<file path="src/rtl/pll_reset_seq.sv">
// PLL lock qualifier and reset sequencer: synchronizes raw lock, requires a stable
// lock window before releasing the design reset, and filters short lock drops in RUN.
module pll_reset_seq #(
    parameter int unsigned SYNC_STAGES = 2,
    parameter int unsigned HOLD_CYCLES = 1024,
    parameter int unsigned DROP_FILTER = 4
) (
    input  logic       clock,
    input  logic       reset_n,
    input  logic       lock,
    input  logic       restart,
    output logic       reset,
    output logic       ready,
    output logic [7:0] loss_count,
    output logic [1:0] state
);

    localparam int HOLD_W = $clog2(HOLD_CYCLES + 1);
    localparam int DROP_W = $clog2(DROP_FILTER + 1);

    typedef enum logic [1:0] {
        ST_WAIT = 2'd0,
        ST_HOLD = 2'd1,
        ST_RUN  = 2'd2,
        ST_LOST = 2'd3
    } state_t;

    state_t                 st;
    logic [SYNC_STAGES-1:0] sync;
    logic                   lock_s;
    logic [HOLD_W-1:0]      hold_cnt;
    logic [DROP_W-1:0]      drop_cnt;

    // Raw lock is only ever seen by the first flop of this chain.
    always_ff @(posedge clock or negedge reset_n) begin
        if (!reset_n) begin
            sync <= '0;
        end else begin
            sync <= {sync[SYNC_STAGES-2:0], lock};
        end
    end

    assign lock_s = sync[SYNC_STAGES-1];
    assign state  = st;

    // reset/ready are assigned alongside every state change so they track the next state.
    always_ff @(posedge clock or negedge reset_n) begin
        if (!reset_n) begin
            st         <= ST_WAIT;
            hold_cnt   <= '0;
            drop_cnt   <= '0;
            loss_count <= '0;
            reset      <= 1'b1;
            ready      <= 1'b0;
        end else if (restart) begin
            st       <= ST_WAIT;
            hold_cnt <= '0;
            drop_cnt <= '0;
            reset    <= 1'b1;
            ready    <= 1'b0;
        end else begin
            case (st)
                ST_WAIT: begin
                    reset <= 1'b1;
                    ready <= 1'b0;
                    if (lock_s) begin
                        st       <= ST_HOLD;
                        hold_cnt <= HOLD_W'(1);
                    end else begin
                        hold_cnt <= '0;
                    end
                end
                ST_HOLD: begin
                    if (!lock_s) begin
                        st       <= ST_WAIT;
                        hold_cnt <= '0;
                        reset    <= 1'b1;
                        ready    <= 1'b0;
                    end else if (hold_cnt + HOLD_W'(1) == HOLD_W'(HOLD_CYCLES)) begin
                        st       <= ST_RUN;
                        hold_cnt <= HOLD_W'(HOLD_CYCLES);
                        drop_cnt <= '0;
                        reset    <= 1'b0;
                        ready    <= 1'b1;
                    end else begin
                        hold_cnt <= hold_cnt + HOLD_W'(1);
                        reset    <= 1'b1;
                        ready    <= 1'b0;
                    end
                end
                ST_RUN: begin
                    if (lock_s) begin
                        drop_cnt <= '0;
                        reset    <= 1'b0;
                        ready    <= 1'b1;
                    end else if (drop_cnt + DROP_W'(1) == DROP_W'(DROP_FILTER)) begin
                        st       <= ST_LOST;
                        drop_cnt <= '0;
                        reset    <= 1'b1;
                        ready    <= 1'b0;
                        if (loss_count != 8'hFF) begin
                            loss_count <= loss_count + 8'd1;
                        end
                    end else begin
                        drop_cnt <= drop_cnt + DROP_W'(1);
                        reset    <= 1'b0;
                        ready    <= 1'b1;
                    end
                end
                ST_LOST: begin
                    st       <= ST_WAIT;
                    hold_cnt <= '0;
                    drop_cnt <= '0;
                    reset    <= 1'b1;
                    ready    <= 1'b0;
                end
                default: begin
                    st       <= ST_WAIT;
                    hold_cnt <= '0;
                    drop_cnt <= '0;
                    reset    <= 1'b1;
                    ready    <= 1'b0;
                end
            endcase
        end
    end

endmodule
</file>
<file path="config.mk">
export PLATFORM = ihp-sg13g2
export DESIGN_NAME = pll_reset_seq
export DESIGN_NICKNAME = d
export VERILOG_FILES = /design/src/rtl/pll_reset_seq.sv
export SDC_FILE = /design/constraint.sdc
export NUM_CORES = 1
export LEC_CHECK = 0
export BUFFER_PORTS_ARGS = -buffer_cell sg13g2_buf_1
export CAP_MARGIN = 25
export CORE_UTILIZATION = 45
export CTS_CLUSTER_DIAMETER = 100
export CTS_CLUSTER_SIZE = 6
export DETAILED_ROUTE_END_ITERATION = 16
export PLACE_DENSITY = 0.76
export SETUP_SLACK_MARGIN = 0.3
export SLEW_MARGIN = 30
export SYNTH_ARGS = -nofsm -noshare
export SYNTH_HDL_FRONTEND = slang
export SYNTH_SLANG_ARGS = --single-unit
</file>
<file path="constraint.sdc">
create_clock -name clock -period 2.38 [get_ports clock]
set_input_delay 0.357 -clock clock [delete_from_list [all_inputs] [get_ports clock]]
set_output_delay 0.357 -clock clock [all_outputs]
set_load 0.02 [all_outputs]
</file>
Word level (Yosys, flattened, before mapping):

Cells that the tools add are included.

* output and inout bits: 12
* register bits after elaboration: 28

* bitwise operators: 2
* add/sub/neg operators: 3
* reductions and logical operators: 7
* mux-type cells: 30
* equality and inequality tests: 12

Operators by type and width (number)
* 11-bit two-way mux: 3
* 11-bit case mux with 3 select lines: 1
* 3-bit two-way mux: 5
* 3-bit != test, second input constant: 5
* 2-bit two-way mux: 6
* 11-bit by 1-bit adder with 11-bit output, second input constant: 1
* 11-bit == test, second input constant: 1
* 1-bit two-way mux: 11
* 3-bit case mux with 3 select lines: 1
* 8-bit by 1-bit adder with 8-bit output, second input constant: 1
* 8-bit != test, second input constant: 1
* 2-bit case mux with 4 select lines: 1
* 4-bit nonzero test: 2
* 1-bit case mux with 3 select lines: 2
* 5-bit AND reduction: 1
* 2-bit == test, second input constant: 2
* 4-bit != test, second input constant: 1
* 4-bit AND reduction: 1
* 3-bit by 1-bit adder with 3-bit output, second input constant: 1
* 3-bit == test, second input constant: 1
* 3-bit AND reduction: 1
* 2-bit by 1-bit == test with 1-bit output, second input constant: 1
* 2-bit zero test: 1
* 1-bit inverter: 2
* 2-bit OR reduction: 1

Longest topological paths before layout:

* depth in word-level cells: 6
* gate-level depth with buffers: 6

Worst setup path before layout:

Ideal clock, no wire load.

* path kind: reg2reg
* start point: register st[0], in the netlist state[0]
* end point: register loss_count[6]
* setup time: 0.122 ns
* cell stages (with the launch flop): 5
* data required time: 2.258 ns
* buffers on the path: 0
* data arrival time: 0.942 ns
* setup slack: 1.315 ns
* cells stage by stage: dfrbpq_1 > nand2b_2 > nor4_2 > and2_1 > mux2_1

* cells in the longest elaborated chain, start to end: 2

Ends and longest elaborated chain
* start: declaration: RTL line 28 `state_t st;`
* start signal: assignment: RTL line 49 `st <= ST_WAIT;`
* start signal: assignment: RTL line 56 `st <= ST_WAIT;`
* start signal: assignment: RTL line 67 `st <= ST_HOLD;`
* 2-bit == test: RTL line 62 `case (st)`
* 5-bit AND reduction (no line)
* end signal: assignment: RTL line 102 `loss_count <= loss_count + 8'd1;`
* end: declaration: RTL line 14 `output logic [7:0] loss_count,`

No other way between the ends.
A chain may end at the register's enable or synchronous reset.

Worst setup path after layout:

* start point: register hold_cnt[0]
* end point: register hold_cnt[8]

* cells in the longest elaborated chain, start to end: 6

Ends and longest elaborated chain
* start: declaration: RTL line 31 `logic [HOLD_W-1:0] hold_cnt;`
* start signal: assignment: RTL line 81 `hold_cnt <= HOLD_W'(HOLD_CYCLES);`
* start signal: assignment: RTL line 86 `hold_cnt <= hold_cnt + HOLD_W'(1);`
* 11-bit by 1-bit adder with 11-bit output (*): RTL line 79, 86
* 11-bit == test: RTL line 79 `end else if (hold_cnt + HOLD_W'(1) == HOLD_W'(HOLD_CYCLES)) begin`
* 11-bit two-way mux (*): RTL line 79
* 11-bit two-way mux (*): RTL line 74 `if (!lock_s) begin`
* 11-bit case mux with 3 select lines (*): RTL line 62
* 11-bit two-way mux (*): RTL line 55 `end else if (restart) begin`

Every way passes the cells marked *; elsewhere a longest branch is shown, timed or not.

==> impl_metrics.env <==
export IMPL_gp_congestion=0.455
export IMPL_grt_pass1_wl_um=6800
export IMPL_track_usage_pct=4.85
export IMPL_rsz0062_at_grt="no"
export IMPL_setup_worst_path_end_class="flip-flop"
export IMPL_slew_headroom_pct=85.0
export IMPL_critPathLaunchType="flip-flop"
export IMPL_cap_viol_max_count=0
export IMPL_place_port_buffers=15
export IMPL_ctsHoldBuffers=0
export IMPL_syn_nets=149
export IMPL_die_y_um=111
export IMPL_drt_iter0_drc=73
export IMPL_cts_tree="built"
export IMPL_final_common_cell="dfrbpq_1"
export IMPL_cts_sinks=28
export IMPL_synth_area_per_cell_sq_um=17.7
export IMPL_syn_inst=145
export IMPL_drc=0
export IMPL_path_class="reg -> reg"
export IMPL_num_antenna_cells=0
export IMPL_required_ns=2.46
export IMPL_fin_crit_sh_pct=49.0
export IMPL_hold_violations=0
export IMPL_drv_fanout=0
export IMPL_nFillCells=308
export IMPL_ys_ff_latch=28
export IMPL_report_final_slew_viol_count=0
export IMPL_critical_path_arrival_ns=1.25
export IMPL_critPathMaxFanout=7
export IMPL_hpwl_um=2980
export IMPL_fmax_mhz=857
export IMPL_power_density_mw_per_mm2=299
export IMPL_p_sw_uw=108
export IMPL_clkTransAtPathRegs_ns=0.05
export IMPL_leakage_nw=172
export IMPL_wire_per_inst_um=22.7
export IMPL_initial_utilization_pct=47.7
export IMPL_fin_crit_ns=1.17
export IMPL_ctsResizeCount=0
export IMPL_postCtsSetupRepairBufs=0
export IMPL_synth_area_sq_mm=0.00257
export IMPL_layout_drive_gt1_share_pct=5.29
export IMPL_finClkSkew_ns=0.00743
export IMPL_tns_ns=0
export IMPL_die_area_sq_mm=0.0122
export IMPL_viasPerCell=6.52
export IMPL_setup_viol=0
export IMPL_synth_cell_types=31
export IMPL_syn_to_final_growth_pct=7.77
export IMPL_peakVddDrop_uv=2680
export IMPL_taps=0
export IMPL_core_sq_mm=0.00538
export IMPL_overflow=0
export IMPL_outcome="finished clean"
export IMPL_htreeDepth=2
export IMPL_tightest_slew_ns=0.377
export IMPL_fp_dieW_um=111
export IMPL_p_clk_share_pct=20.1
export IMPL_antenna_found_initial=0
export IMPL_first_pass_iters=4
export IMPL_p_total_uw=829
export IMPL_via_count=1109
export IMPL_min_path_type="reg -> reg"
export IMPL_cts_root_buf="buf_4"
export IMPL_p_seq_share_pct=77.0
export IMPL_ios=16
export IMPL_switching_share_pct=13.0
export IMPL_insertion_delay_ns=0.19
export IMPL_p_int_uw=721
export IMPL_fin_ws_ns=1.21
export IMPL_numCtsBuffers=5
export IMPL_grt_max_degree=9
export IMPL_fin_nets=176
export IMPL_ant_nets=0
export IMPL_yosysSeqAreaShare_pct=53.4
export IMPL_wl_um=3860
export IMPL_final_core_util_pct=51.5
export IMPL_combPwrFrac_pct=2.9
export IMPL_ys_warn_count=1
export IMPL_clk_path_buf_depth=2
export IMPL_row_count=19
export IMPL_post_place_ws_ns=1.12
export IMPL_mostFrequentLayoutCells="dfrbpq_1, buf_1, nor2_1"
export IMPL_grt_pass1_vias=1172
==> worst max-delay path, stage by stage (launching register included) <==
cell and delay (ns):
dfrbpq_1 0.25, and3_1 0.14, o21ai_1 0.09, buf_1 0.16, nor4_1 0.20, mux2_1 0.21
==> power groups by stage <==
stage	Clock [mW]	Combinational, mW	Sequential [mW]
finish	0.167	0.0239	0.638
CTS	0.173	0.0240	0.638
global placement	0	0.0231	0.646
floorplan	0	0.00992	0.648
detailed placement	0	0.0238	0.647
global route	0.190	0.0269	0.637
==> cell type report <==
type                            count  area [sq um]  area share, %
Sequential cell                    28          1370           49.6
Multi-Input combinational cell    106          1110           40.1
Timing Repair Buffer               24           174           6.30
Clock buffer                        5          72.6           2.62
Inverter                            7          38.1           1.38
==> layer usage <==
metal   part of all wire [%]  wire length (um)  track usage [%]  vias to the layer above
Metal5                     0                 0                0                        -
Metal4                   2.9               113            0.158                        0
Metal3                    41              1600             7.31                       27
Metal2                    56              2150             12.7                      499
Metal1                     -                 -                -                      583
==> synthesized netlist by cell type <==
master     n  area (sq um)
nand2b_2   1          14.5
mux2_1     5          90.7
a22oi_1    3          32.5
and2_1     9          81.6
nor2b_1    6          54.4
and3_1     3          38.1
a221oi_1   1          14.5
buf_8      1          23.6
buf_2      1          9.07
a21oi_1    9          81.6
and4_1     1          14.5
o21ai_1    7          63.5
nand3b_1   2          25.4
nand2b_1   2          18.1
a21o_1     2          25.4
nand4_1    7          76.2
or3_1      1          12.7
nor4_2     1          21.8
nor3_1     7          63.5
nand2_1    6          43.5
nand3_1    7          63.5
nand2_2    1          10.9
buf_1      2          14.5
or2_1      4          36.3
xor2_1     1          14.5
xnor2_1    6          87.1
nor2_1    10          72.6
inv_1      7          38.1
mux2_2     1          20.0
nor4_1     3          32.7
dfrbpq_1  28          1370
==> stage by stage <==
step / area [sq um] / std cells / hold WS (ns)
6_report: 2770 / 170 / 0.196
5_1_grt: 2770 / 170 / 0.207
4_1_cts: 2770 / 170 / 0.202
3_5_place_dp: 2690 / 165 / 0.189
3_3_place_gp: 2690 / 165 / 0.185
2_1_floorplan: 2570 / 145 / 0.184
==> cells by family after synthesis <==
kind of cell              Yosys count  synth area share [%]
AOI/OAI and AO/OA                  22                  8.48
and+or+nand+nor                    71                  26.5
xor gates and xnor gates            7                  3.96
buffers and inverters              11                  3.32
DFF                                28                  53.4
muxes                               6                  4.31
==> registers in the layout, indices dropped and copies added (netlist names) <==
signal and count:
reset 1, drop_cnt 3, state 2, hold_cnt 11, sync 2, ready 1, loss_count 8
==> path summary, 6_finish.rpt <==
check | start | end | slack [ns] | depth (start not counted)
max | hold_cnt[0] | hold_cnt[8] | 1.21 | 5
min | sync[0] | sync[1] | 0.20 | 0
max reg2reg | hold_cnt[0] | hold_cnt[8] | 1.21 | 5
min reg2reg | sync[0] | sync[1] | 0.20 | 0
max in group asynchronous | reset_n | state[1] | 1.64 | 2
min in group asynchronous | reset_n | hold_cnt[3] | 0.44 | 1
Power figures use the tool's default switching activity.
